===== config.mk =====
export PLATFORM = asap7
export DESIGN_NAME = btn_debounce
export DESIGN_NICKNAME = d
export VERILOG_FILES = /design/src/rtl/btn_debounce_pkg.sv /design/src/rtl/btn_debounce_ch.sv /design/src/rtl/btn_debounce.sv
export SDC_FILE = /design/constraint.sdc
export NUM_CORES = 1
export LEC_CHECK = 0
export ABC_CLOCK_PERIOD_IN_PS = 695
export BUFFER_PORTS_ARGS = -buffer_cell BUFx2_ASAP7_75t_R
export CAP_MARGIN = 10
export CORE_UTILIZATION = 60
export CORNER = WC
export DETAILED_ROUTE_END_ITERATION = 7
export GPL_TIMING_DRIVEN = 0
export PLACE_DENSITY = 0.81
export SLEW_MARGIN = 20
export SYNTH_ARGS = -nofsm -noshare
export SYNTH_HDL_FRONTEND = slang
export SYNTH_SLANG_ARGS = --single-unit
export TNS_END_PERCENT = 1

===== constraint.sdc =====
# times in ps, capacitances in fF
create_clock -name clk -period 695 [get_ports clk]
set_input_delay 34.75 -clock clk [delete_from_list [all_inputs] [get_ports clk]]
set_output_delay 34.75 -clock clk [all_outputs]
set_load 1 [all_outputs]

===== src/rtl/btn_debounce_pkg.sv =====
// rtl/btn_debounce_pkg.sv - shared helpers for the push-button debouncer
package btn_debounce_pkg;

  // Stable-time length in clock cycles, never below one cycle.
  function automatic int deb_cycles_f(input int clk_fre, input int deb_ms);
    int cycles;
    cycles = (clk_fre / 1000) * deb_ms;
    return (cycles < 1) ? 1 : cycles;
  endfunction

endpackage


===== src/rtl/btn_debounce_ch.sv =====
// rtl/btn_debounce_ch.sv - single-channel debouncer: 2-FF synchronizer, stability counter, output flop
module btn_debounce_ch #(
  parameter int DEB_CYCLES = 1,
  parameter int CW         = 1
) (
  input  logic clk,
  input  logic rstn,
  input  logic btn_in,
  output logic btn_out
);

  localparam logic [CW-1:0] CNT_LAST = CW'(DEB_CYCLES - 1);

  logic          s1_q, s2_q;
  logic          out_q, out_d;
  logic [CW-1:0] cnt_q, cnt_d;

  // Any sample agreeing with the output restarts the stability count.
  always_comb begin
    out_d = out_q;
    cnt_d = cnt_q;
    if (s2_q == out_q) begin
      cnt_d = '0;
    end else if (cnt_q == CNT_LAST) begin
      out_d = s2_q;
      cnt_d = '0;
    end else begin
      cnt_d = cnt_q + CW'(1);
    end
  end

  always_ff @(posedge clk or negedge rstn) begin
    if (!rstn) begin
      s1_q  <= 1'b1;
      s2_q  <= 1'b1;
      cnt_q <= '0;
      out_q <= 1'b1;
    end else begin
      s1_q  <= btn_in;
      s2_q  <= s1_q;
      cnt_q <= cnt_d;
      out_q <= out_d;
    end
  end

  assign btn_out = out_q;

endmodule


===== src/rtl/btn_debounce.sv =====
// rtl/btn_debounce.sv - multi-channel active-low push-button debouncer
module btn_debounce
  import btn_debounce_pkg::*;
#(
  parameter int BT_WIDTH = 3,
  parameter int CLK_FRE  = 50_000_000,
  parameter int DEB_MS   = 20
) (
  input  logic                clk,
  input  logic                rstn,
  input  logic [BT_WIDTH-1:0] btn_in,
  output logic [BT_WIDTH-1:0] btn_out
);

  localparam int DEB_CYCLES = deb_cycles_f(CLK_FRE, DEB_MS);
  localparam int CW         = $clog2(DEB_CYCLES + 1);

  for (genvar i = 0; i < BT_WIDTH; i++) begin : g_ch
    btn_debounce_ch #(
      .DEB_CYCLES (DEB_CYCLES),
      .CW         (CW)
    ) u_ch (
      .clk     (clk),
      .rstn    (rstn),
      .btn_in  (btn_in[i]),
      .btn_out (btn_out[i])
    );
  end

endmodule


==> impl_metrics.json, run 1 <==
{
  "floorplan.initialDensity_pct": 62.4,
  "post_cts.repair.setup_buffers": 0,
  "maxCapViolCount": 0,
  "cpPeakStageDelay_ps": 128,
  "critPathMaxFanout": 9,
  "die_width_microns": 11.0,
  "setup.worst_path.class": "register to register",
  "global_route_wire_length_before_repair_microns": 1210,
  "post_synth_num_cell_types": 28,
  "syn_inst": 304,
  "dp_hpwl_microns": 509,
  "grt_max_degree": 33,
  "max_freq_mhz": 1910,
  "number_of_vias_after_detailed_routing": 3079,
  "hold_path.class": "input port to async pin",
  "pre_cts_ws_ps": 184,
  "unrepaired_setup_endpoints_after_global_routing": "no",
  "crit_buf_inv": 1,
  "peakVddDrop_mv": 0.683,
  "setup_viol_count_final": 0,
  "route.antenna.remaining_nets": 0,
  "htreeDepth": 3,
  "post-layout-total-power_uw": 119,
  "routed_wire_per_std_cell_microns": 1.51,
  "count_of_input_and_output_buffers": 7,
  "kind_of_cell_with_the_highest_combined_delay_on_the_critical_path": "simple AND/OR/NAND/NOR gates",
  "critPathArrivalTime_ps": 595,
  "grtUsagem3_pct": 15.4,
  "clkSinkCount": 69,
  "tritoncts": "built",
  "cts_root_buffer": "BUFx2_ASAP7_75t_R",
  "timing.slew.headroom_pct": 71.2,
  "cts_inserted_buffers": 9,
  "power.leakage_nw": 544,
  "cell_area_after_synthesis_sq_um": 48.1,
  "ys_top_cells_by_area": "DFFASRHQNx1_ASAP7_75t_R (54%), AND3x1_ASAP7_75t_R (7.5%), NAND2x1_ASAP7_75t_R (6.7%)",
  "setup_total_negative_slack_ps": 0,
  "post_synth.cell_area_avg_sq_um": 0.158,
  "ioPinCount": 8,
  "cts_buffer_depth": 2,
  "grt.m4_usage_pct": 2.59,
  "track_usage_pct": 7.65,
  "worst_slew_pin_slew_ps": 92.1,
  "post-route-min-period_ps": 524,
  "synthDominantAreaCellType": "DFFASRHQNx1_ASAP7_75t_R",
  "setup_ws_ps": 171,
  "outcome": "completed",
  "yosysWarnings": 1,
  "finalHoldViolCount": 0,
  "place_congestion": 0.524,
  "area_growth_pct": 17.6,
  "globalRoute.busiestLayer": "M2",
  "globalRoute.totalOverflow": 0,
  "clk_latency_ps": 98,
  "synth_top_area_share_pct": 54.4,
  "synth_seq_area_share_pct": 54.4,
  "post_drt_via_cell_ratio": 6.47,
  "num_rows": 32,
  "clkSlewWorstSetupHoldPaths_ps": 57,
  "crit_slowest_cell": "DFFASRHQNx1_ASAP7_75t_R",
  "first_pass_iteration_count_of_the_detailed_router": 3,
  "die-height_microns": 11.0,
  "antenna-diode-count": 0,
  "skew_ps": 10.8,
  "nNetsFinal": 413,
  "die-area_sq_um": 120,
  "drt_first_iter_violations": 30,
  "coreArea_sq_um": 77.0,
  "vias_in_the_first_global_route": 2809,
  "end_kind": "register",
  "final-max-slew-violation-count": 0,
  "worst_ep_required_time_ps": 766,
  "drt-total-wl_microns": 721,
  "critical_path.startpoint_type": "register",
  "layout_worst_path_cycle_share_pct": 75.4,
  "ys_ff_latch": 69,
  "drcViolationCount": 0,
  "crit_chain": "OR5x2, OR5x1, BUFx6f, OR4x1, NAND2x1, AND3x2",
  "post_route_cells_drive_above_1_share_pct": 25.7,
  "pwr_density_cell_mw_per_mm2": 2100,
  "use_m2_pct": 17.1
}
[cell usage after synthesis, drive strengths merged]
| library cell | count |
|---|---|
| TIEHI | 1 |
| AOI21 | 2 |
| XNOR2 | 4 |
| AND2 | 16 |
| AND5 | 2 |
| DFFASRHQN | 69 |
| OAI21 | 11 |
| AND3 | 43 |
| OR4 | 19 |
| NAND2 | 37 |
| XOR2 | 11 |
| NOR2 | 4 |
| OA21 | 3 |
| AO21 | 1 |
| INV | 21 |
| OR2 | 15 |
| OR5 | 5 |
| NAND3 | 1 |
| AND4 | 4 |
| OA211 | 3 |
| BUF | 10 |
| OR3 | 22 |
[cells in the final DEF, fill, tap and decap left out, types with 3 or more instances in the layout]
| cell | Yosys | layout |
|---|---|---|
| OA21x2_ASAP7_75t_R | 3 | 3 |
| OR2x2_ASAP7_75t_R | 14 | 14 |
| XOR2x2_ASAP7_75t_R | 11 | 11 |
| OR3x1_ASAP7_75t_R | 22 | 22 |
| INVx1_ASAP7_75t_R | 21 | 21 |
| OR4x1_ASAP7_75t_R | 18 | 18 |
| AND4x1_ASAP7_75t_R | 4 | 4 |
| OAI21x1_ASAP7_75t_R | 11 | 11 |
| TIEHIx1_ASAP7_75t_R | 1 | 69 |
| OR5x1_ASAP7_75t_R | 4 | 4 |
| NAND2x1_ASAP7_75t_R | 37 | 37 |
| NOR2x1_ASAP7_75t_R | 4 | 4 |
| AND2x2_ASAP7_75t_R | 16 | 16 |
| AND3x1_ASAP7_75t_R | 41 | 41 |
| OA211x2_ASAP7_75t_R | 3 | 3 |
| INVx3_ASAP7_75t_R | 0 | 3 |
| XNOR2x2_ASAP7_75t_R | 4 | 4 |
| DFFASRHQNx1_ASAP7_75t_R | 69 | 69 |
| BUFx2_ASAP7_75t_R | 7 | 38 |
[final timing paths]
path / start / end / slack, ps / cells after the start
setup / recovery: g_ch[0].u_ch.cnt_q[0] / g_ch[0].u_ch.cnt_q[18] / 171 / 6
hold / removal: rstn / g_ch[1].u_ch.cnt_q[16] / 29 / 5
setup reg to reg: g_ch[0].u_ch.cnt_q[0] / g_ch[0].u_ch.cnt_q[18] / 171 / 6
hold reg to reg: g_ch[1].u_ch.s1_q / g_ch[1].u_ch.s2_q / 64 / 1
max in group asynchronous: rstn / g_ch[2].u_ch.btn_out / 542 / 6
min in group clk: btn_in[2] / g_ch[2].u_ch.s1_q / 33 / 5
[final cells by class]
cell class / count / area, sq um
Buffer: 10 / 0.889
Clock buffer: 10 / 0.860
Tie cell: 69 / 3.02
Fill cell: 404 / 20.4
Inverter: 21 / 0.919
Multi-Input combinational cell: 203 / 20.1
Sequential cell: 69 / 26.2
Tap cell: 64 / 1.87
Timing Repair Buffer: 25 / 2.35
Clock inverter: 5 / 0.423
[through the flow]
stage	hold WS [ps]	utilization, %	cell area, sq um	std cells
after floorplan	-8.09	-	51.0	372
after global placement	41.5	69.4	53.4	443
after detailed placement	41.6	70.3	54.1	445
after CTS	3.40	73.1	56.2	472
after global routing	20.0	73.4	56.5	476
final	28.8	73.4	56.5	476
[tightest hold or removal path, stage by stage]
cell and delay (ps):
BUFx2_ASAP7_75t_R 19, BUFx2_ASAP7_75t_R 23, BUFx2_ASAP7_75t_R 23, BUFx4_ASAP7_75t_R 30, BUFx2_ASAP7_75t_R 51
[report_power, final]
part           switching, mW  total [mW]  internal (mW)
Combinational        0.00623      0.0111        0.00451
Sequential           0.00152      0.0560         0.0543
Clock                 0.0336      0.0516         0.0180
[sequential cells by signal, indices dropped and copies added (netlist names)]
register / cells
g_ch.u_ch.btn_out: 3
g_ch.u_ch.s1_q: 3
g_ch.u_ch.cnt_q: 60
g_ch.u_ch.s2_q: 3
[what timing repair did]
item | CTS | global route
hold buffers | 12 | 4
hold endpoints to repair | 72 | 9
gates resized for setup | 0 | 0
[per-layer routing]
metal | vias to the layer above | wire length, microns
M1 | 1177 | -
M2 | 1745 | 268
M3 | 140 | 381
M4 | 17 | 52
M5 | 0 | 19
M6 | 0 | 0
M7 | - | 0
[cells by family after synthesis]
kind of cell / share of synthesized area, %
compound gates: 4.70
xor+xnor: 5.00
simple gates: 32.0
other cells: 0.0910
flops: 54.4
buf+inv: 3.76
Power figures use the tool's default switching activity.
==> run 2, diff against run 1 <==
ABC_CLOCK_PERIOD_IN_PS = 480   (was 695)
CORE_UTILIZATION = 56   (was 60)
PLACE_DENSITY = 0.8   (was 0.81)
clock period = 480 ps   (was 695 ps; I/O delays follow)
==> run 2 against run 1 <==
  * Maximum frequency rose by 10%
  * Combinational power grew 68%
  * Largest cell class unchanged
  * Setup slack worse by 170 ps
  * Cell count up 4.0%
  * Die area is 5.8% higher
  * Core utilization shrank 5.2 points
  * First-iteration DRC count increased to 2.5 times the previous value
  * Clock skew fell by 0.87 ps
  * Wire length increased by 3.3%
  * Sequential share of layout area down 1.0 points
  * Hold slack got worse by 7.0 ps
  * Highest routed layer unchanged
  * Global-route usage grew 0.18 points
==> impl_metrics.json, run 2 (synthesis gave the netlist of run 1 again) <==
{
  "postPlaceCellArea_sq_um": 54.2,
  "maxCapViolCount": 0,
  "cpPeakStageDelay_ps": 127,
  "tritoncts": "built",
  "cts_root_buffer": "BUFx2_ASAP7_75t_R",
  "unrepaired_setup_endpoints_after_global_routing": "yes",
  "end_kind": "register",
  "most_used_cells_in_the_layout_excluding_fill_and_tap_cells": "DFFASRHQNx1_ASAP7_75t_R (69), TIEHIx1_ASAP7_75t_R (69), BUFx2_ASAP7_75t_R (51), AND3x1_ASAP7_75t_R (41), NAND2x1_ASAP7_75t_R (37)",
  "numPlacedInstances": 449,
  "peakVddDrop_mv": 1.34,
  "timing.slew.headroom_pct": 63.3,
  "place_congestion": 0.524,
  "die-area_sq_um": 127,
  "clk_latency_ps": 98,
  "dp_hpwl_microns": 509,
  "coreArea_sq_um": 84.8,
  "pwr_density_cell_mw_per_mm2": 3050,
  "wl_m3_microns": 397,
  "post_drt_via_cell_ratio": 6.28,
  "critical_path.startpoint_type": "register",
  "hold-worst-slack_ps": 21.8,
  "pre_cts_ws_ps": -23.4,
  "outcome": "completed",
  "first_pass_iteration_count_of_the_detailed_router": 2,
  "setup_ws_ps": 5.13,
  "antenna-diode-count": 0,
  "clkSinkCount": 69,
  "layout_worst_path_cycle_share_pct": 98.9,
  "setup.worst_path.class": "register to register",
  "crit_slowest_cell": "DFFASRHQNx1_ASAP7_75t_R",
  "num_rows": 34,
  "ioPinCount": 8,
  "crit_chain": "OR5x1, OR4x1, OR4x1, XOR2x2, AND2x2",
  "track_usage_pct": 7.83,
  "largest_register_ff_count": 60,
  "layoutNonFillerInstCount": 495,
  "finalHoldViolCount": 0,
  "largest_register": "g_ch.u_ch.cnt_q",
  "worst_ep_required_time_ps": 550,
  "final-max-slew-violation-count": 0,
  "drt-total-wl_microns": 745,
  "wl_m4_microns": 47,
  "clkSlewWorstSetupHoldPaths_ps": 60,
  "drt_first_iter_violations": 75,
  "fin_area_sq_um": 57.8,
  "nNetsFinal": 427,
  "count_of_input_and_output_buffers": 7,
  "drcViolationCount": 0,
  "post_route_cells_drive_above_1_share_pct": 28.6,
  "hold_path.class": "input port to register",
  "worst_slew_pin_slew_ps": 117,
  "critPathArrivalTime_ps": 545,
  "setup_viol_count_final": 0,
  "globalRoute.totalOverflow": 0,
  "cts_inserted_buffers": 9,
  "dr.max_layer_used": "M5",
  "route.antenna.remaining_nets": 0,
  "die-height_microns": 11.3,
  "wirelength_m2_microns": 284,
  "htreeDepth": 3,
  "max_freq_mhz": 2110,
  "global_route_wire_length_before_repair_microns": 1290,
  "power.leakage_nw": 564,
  "vias_in_the_first_global_route": 2943,
  "post-route-min-period_ps": 475,
  "fillCellCount": 418,
  "number_of_vias_after_detailed_routing": 3111,
  "area_growth_pct": 20.3,
  "cts_buffer_depth": 2,
  "critPathMaxFanout": 6,
  "grt_max_degree": 32,
  "floorplan.initialDensity_pct": 56.7,
  "crit_top_cell": "OR4x1_ASAP7_75t_R",
  "skew_ps": 9.98,
  "post-layout-total-power_uw": 177,
  "die_width_microns": 11.3,
  "routed_wire_per_std_cell_microns": 1.51
}
## run 2: critical path: cells and delay by family (launching register included)
| family | cells | cell delay, ps |
|---|---|---|
| XOR/XNOR | 1 | 54 |
| flip-flops | 1 | 127 |
| AND/OR/NAND/NOR | 4 | 264 |
## run 2: final cells by class
class                      count  area [sq um]  share of cell area [%]
inverter                      21         0.919                    1.59
sequential                    69          26.2                    45.2
buffer                        10         0.889                    1.54
clock inverter                 6         0.569                   0.983
tap                           68          1.98                    3.43
multi-input combinational    203          20.1                    34.7
tie                           69          3.02                    5.22
clock buffer                  10         0.831                    1.44
timing repair buffer          39          3.38                    5.85
## run 2: final timing paths
kind                                       start                     end  slack, ps  cells after the start
max                        g_ch[1].u_ch.cnt_q[9]  g_ch[1].u_ch.cnt_q[19]          5                      5
min                                    btn_in[1]       g_ch[1].u_ch.s1_q         22                      5
max reg2reg                g_ch[1].u_ch.cnt_q[9]  g_ch[1].u_ch.cnt_q[19]          5                      5
min reg2reg                    g_ch[0].u_ch.s1_q       g_ch[0].u_ch.s2_q         62                      1
max in group asynchronous                   rstn       g_ch[1].u_ch.s1_q        271                      7
min in group asynchronous                   rstn   g_ch[2].u_ch.cnt_q[3]         29                      5
## run 2: per-layer routing
layer	up-vias	GRT usage, %
M7	-	0
M6	0	0
M5	0	2.21
M4	12	2.32
M3	123	15.8
M2	1770	18.2
M1	1206	-
## run 2: power breakdown
group          internal, mW  switching (mW)
Clock                0.0264          0.0514
Sequential           0.0787         0.00129
Combinational       0.00780          0.0105
## run 2: stage by stage
stage | util (%) | TNS, ps
2_1_floorplan | - | -0.392
3_3_place_gp | 63.2 | -89.5
3_5_place_dp | 63.9 | -102
4_1_cts | 67.6 | 0
5_1_grt | 68.2 | -11.0
6_report | 68.2 | 0
## run 2: repair_timing
action                     CTS  global route
resized for setup            1             1
setup endpoints to repair   11             8
gates cloned                 0             0
setup buffers                7             7
hold endpoints to repair    41             0
pin swaps                    3             1
hold buffers                16             0
==> run 3, diff against run 2 <==
ABC_AREA = 1   (was default)
CORE_UTILIZATION = 57   (was 56)
PLACE_DENSITY = 0.81   (was 0.8)
==> run 3 against run 2 <==
  * Synthesized cell count rose by 40%
  * Global-route usage barely moved
  * Critical path depth rose by 2
  * Highest routed layer unchanged
  * Via count rose by 20%
  * Maximum frequency rose by 17%
  * Core utilization fell by 0.63 points
  * Synthesized area rose by 25%
  * Count of clock-buffer cells in the layout rose by 3
  * Total power rose by 1.1%
  * Sequential cell count did not move
  * Setup slack improved by 69 ps
  * Cell area rose by 19%
==> impl_metrics.json, run 3 <==
{
  "synth_top_area_share_pct": 43.6,
  "setup_total_negative_slack_ps": 0,
  "unrepaired_setup_endpoints_after_global_routing": "no",
  "global_route_wire_length_before_repair_microns": 1560,
  "vias_in_the_first_global_route": 3600,
  "critPathArrivalTime_ps": 468,
  "skew_ps": 9.48,
  "drcViolationCount": 0,
  "synth_most_common_cell": "NOR2x1_ASAP7_75t_R",
  "post-route-min-period_ps": 405,
  "largest_register_ff_count": 60,
  "yosysWarnings": 1,
  "maxCapViolCount": 0,
  "cts_buffer_depth": 2,
  "htreeDepth": 3,
  "clkSinkCount": 69,
  "syn_inst": 426,
  "dp_hpwl_microns": 664,
  "num_rows": 37,
  "drt-total-wl_microns": 890,
  "grt_max_degree": 30,
  "post_drt_via_cell_ratio": 6.12,
  "peakVddDrop_mv": 1.28,
  "die_width_microns": 12.3,
  "cell_area_after_synthesis_sq_um": 60.0,
  "place_congestion": 0.506,
  "clk_latency_ps": 97,
  "first_pass_iteration_count_of_the_detailed_router": 3,
  "fillCellCount": 530,
  "final-max-slew-violation-count": 0,
  "cts_inserted_buffers": 9,
  "ioPinCount": 8,
  "die-height_microns": 12.3,
  "route.antenna.remaining_nets": 0,
  "most_used_cells_in_the_layout_excluding_fill_and_tap_cells": "NOR2x1_ASAP7_75t_R (73), DFFASRHQNx1_ASAP7_75t_R (69), TIEHIx1_ASAP7_75t_R (69), INVx1_ASAP7_75t_R (53), NAND2x1_ASAP7_75t_R (50)",
  "layout.cells.most_common": "NOR2x1_ASAP7_75t_R",
  "pwr_density_cell_mw_per_mm2": 2590,
  "synthDominantAreaCellType": "DFFASRHQNx1_ASAP7_75t_R",
  "routed_wire_per_std_cell_microns": 1.46,
  "async_flop_share_pct": 100,
  "ys_ff_latch": 69,
  "synth_seq_area_share_pct": 43.6,
  "worst_slew_pin_slew_ps": 142,
  "tritoncts": "built",
  "wl_m3_microns": 462,
  "critPathMaxFanout": 7,
  "setup_viol_count_final": 0,
  "post_synth.cell_area_avg_sq_um": 0.141,
  "setup.worst_path.class": "register to register",
  "globalRoute.totalOverflow": 0,
  "antenna-diode-count": 0,
  "die-area_sq_um": 150,
  "layoutNonFillerInstCount": 609,
  "end_kind": "register",
  "clkSlewWorstSetupHoldPaths_ps": 53,
  "postPlaceCellArea_sq_um": 66.3,
  "fin_area_sq_um": 68.9,
  "wl_m4_microns": 50,
  "track_usage_pct": 7.84,
  "ctsResizeCount": 0,
  "hold_path.class": "input port to async pin",
  "max_freq_mhz": 2470,
  "layout_worst_path_cycle_share_pct": 84.5,
  "number_of_vias_after_detailed_routing": 3727,
  "wirelength_m2_microns": 365,
  "nNetsFinal": 535,
  "synthFlopType": "DFFASRHQNx1_ASAP7_75t_R",
  "largest_register": "g_ch.u_ch.cnt_q",
  "outcome": "completed",
  "area_growth_pct": 14.9,
  "post_route_cells_drive_above_1_share_pct": 17.9,
  "worst_ep_required_time_ps": 542,
  "timing.slew.headroom_pct": 55.6,
  "floorplan.initialDensity_pct": 58.8,
  "critical_path.startpoint_type": "register",
  "post_synth_num_cell_types": 27,
  "count_of_input_and_output_buffers": 7,
  "cts_root_buffer": "BUFx2_ASAP7_75t_R",
  "ys_top_cells_by_area": "DFFASRHQNx1_ASAP7_75t_R (44%), NOR2x1_ASAP7_75t_R (11%), NAND2x1_ASAP7_75t_R (7.3%)",
  "coreArea_sq_um": 102,
  "drt_first_iter_violations": 51,
  "power.leakage_nw": 619,
  "finalHoldViolCount": 0,
  "yosys-top-cells-count": "NOR2x1_ASAP7_75t_R (73), DFFASRHQNx1_ASAP7_75t_R (69), INVx1_ASAP7_75t_R (53)",
  "numPlacedInstances": 577
}
## run 3: critical path: stages (launching register included)
cell and delay, ps:
DFFASRHQNx1_ASAP7_75t_R 129, INVx1_ASAP7_75t_R 37, NOR2x1_ASAP7_75t_R 23, NAND2x1_ASAP7_75t_R 31, NOR2x1_ASAP7_75t_R 22, NAND2x1_ASAP7_75t_R 35
OAI21x1_ASAP7_75t_R 59, AOI21x1_ASAP7_75t_R 33
## run 3: final timing paths
check	endpoint	cells past startpoint	slack, ps	from
setup / recovery	g_ch[0].u_ch.cnt_q[16]	7	75	g_ch[0].u_ch.cnt_q[8]
hold / removal	g_ch[2].u_ch.cnt_q[0]	5	14	rstn
setup reg to reg	g_ch[0].u_ch.cnt_q[16]	7	75	g_ch[0].u_ch.cnt_q[8]
hold reg to reg	g_ch[2].u_ch.s2_q	1	67	g_ch[2].u_ch.s1_q
max in group asynchronous	g_ch[0].u_ch.btn_out	6	313	rstn
min in group clk	g_ch[1].u_ch.s1_q	5	24	btn_in[1]
## run 3: cell type report
class	count	area [sq um]	area share (%)
clock inverters	3	0.219	0.317
inverters	57	2.62	3.81
multi-input cells	292	30.6	44.4
well taps	74	2.16	3.13
flip-flops and latches	69	26.2	38.0
clock buffers	13	1.25	1.82
tie cells	69	3.02	4.38
repair buffers	25	2.35	3.41
plain buffers	7	0.510	0.741
## run 3: power breakdown
part           switching [mW]  internal [mW]  leakage [nW]
clock network          0.0463         0.0348          22.5
logic                  0.0108        0.00571           466
registers             0.00191         0.0784           130
total                  0.0590          0.119           619
## run 3: routing by layer
layer | vias up | part of all wire (%) | global-route usage [%]
M1 | 1494 | - | -
M2 | 2118 | 41 | 17.9
M3 | 105 | 52 | 16.3
M4 | 10 | 5.6 | 2.25
M5 | 0 | 1.3 | 1.91
M6 | 0 | 0 | 0
M7 | - | 0 | 0
## run 3: what timing repair did
action                    CTS  global route
hold buffers               16             0
hold endpoints to repair   72             0
setup buffers               0             0
## run 3: cells by family after synthesis
family	synth area share (%)
buffers and inverters	5.23
other	0.0730
XOR/XNOR	1.87
AND/OR/NAND/NOR	38.0
AO/OA/AOI/OAI	11.2
flip-flops	43.6
## run 3: stage by stage
| step | hold WS [ps] | power [mW] | util (%) | setup slack (ps) |
|---|---|---|---|---|
| floorplan | -18.8 | 0.0928 | - | 115 |
| global placement | 30.9 | 0.0967 | 64.3 | 87.7 |
| finish | 13.5 | 0.179 | 67.6 | 74.6 |
| global route | 4.70 | 0.185 | 67.6 | 50.5 |
| CTS | 11.4 | 0.179 | 67.6 | 74.1 |
| detailed placement | 30.9 | 0.0983 | 65.0 | 82.1 |
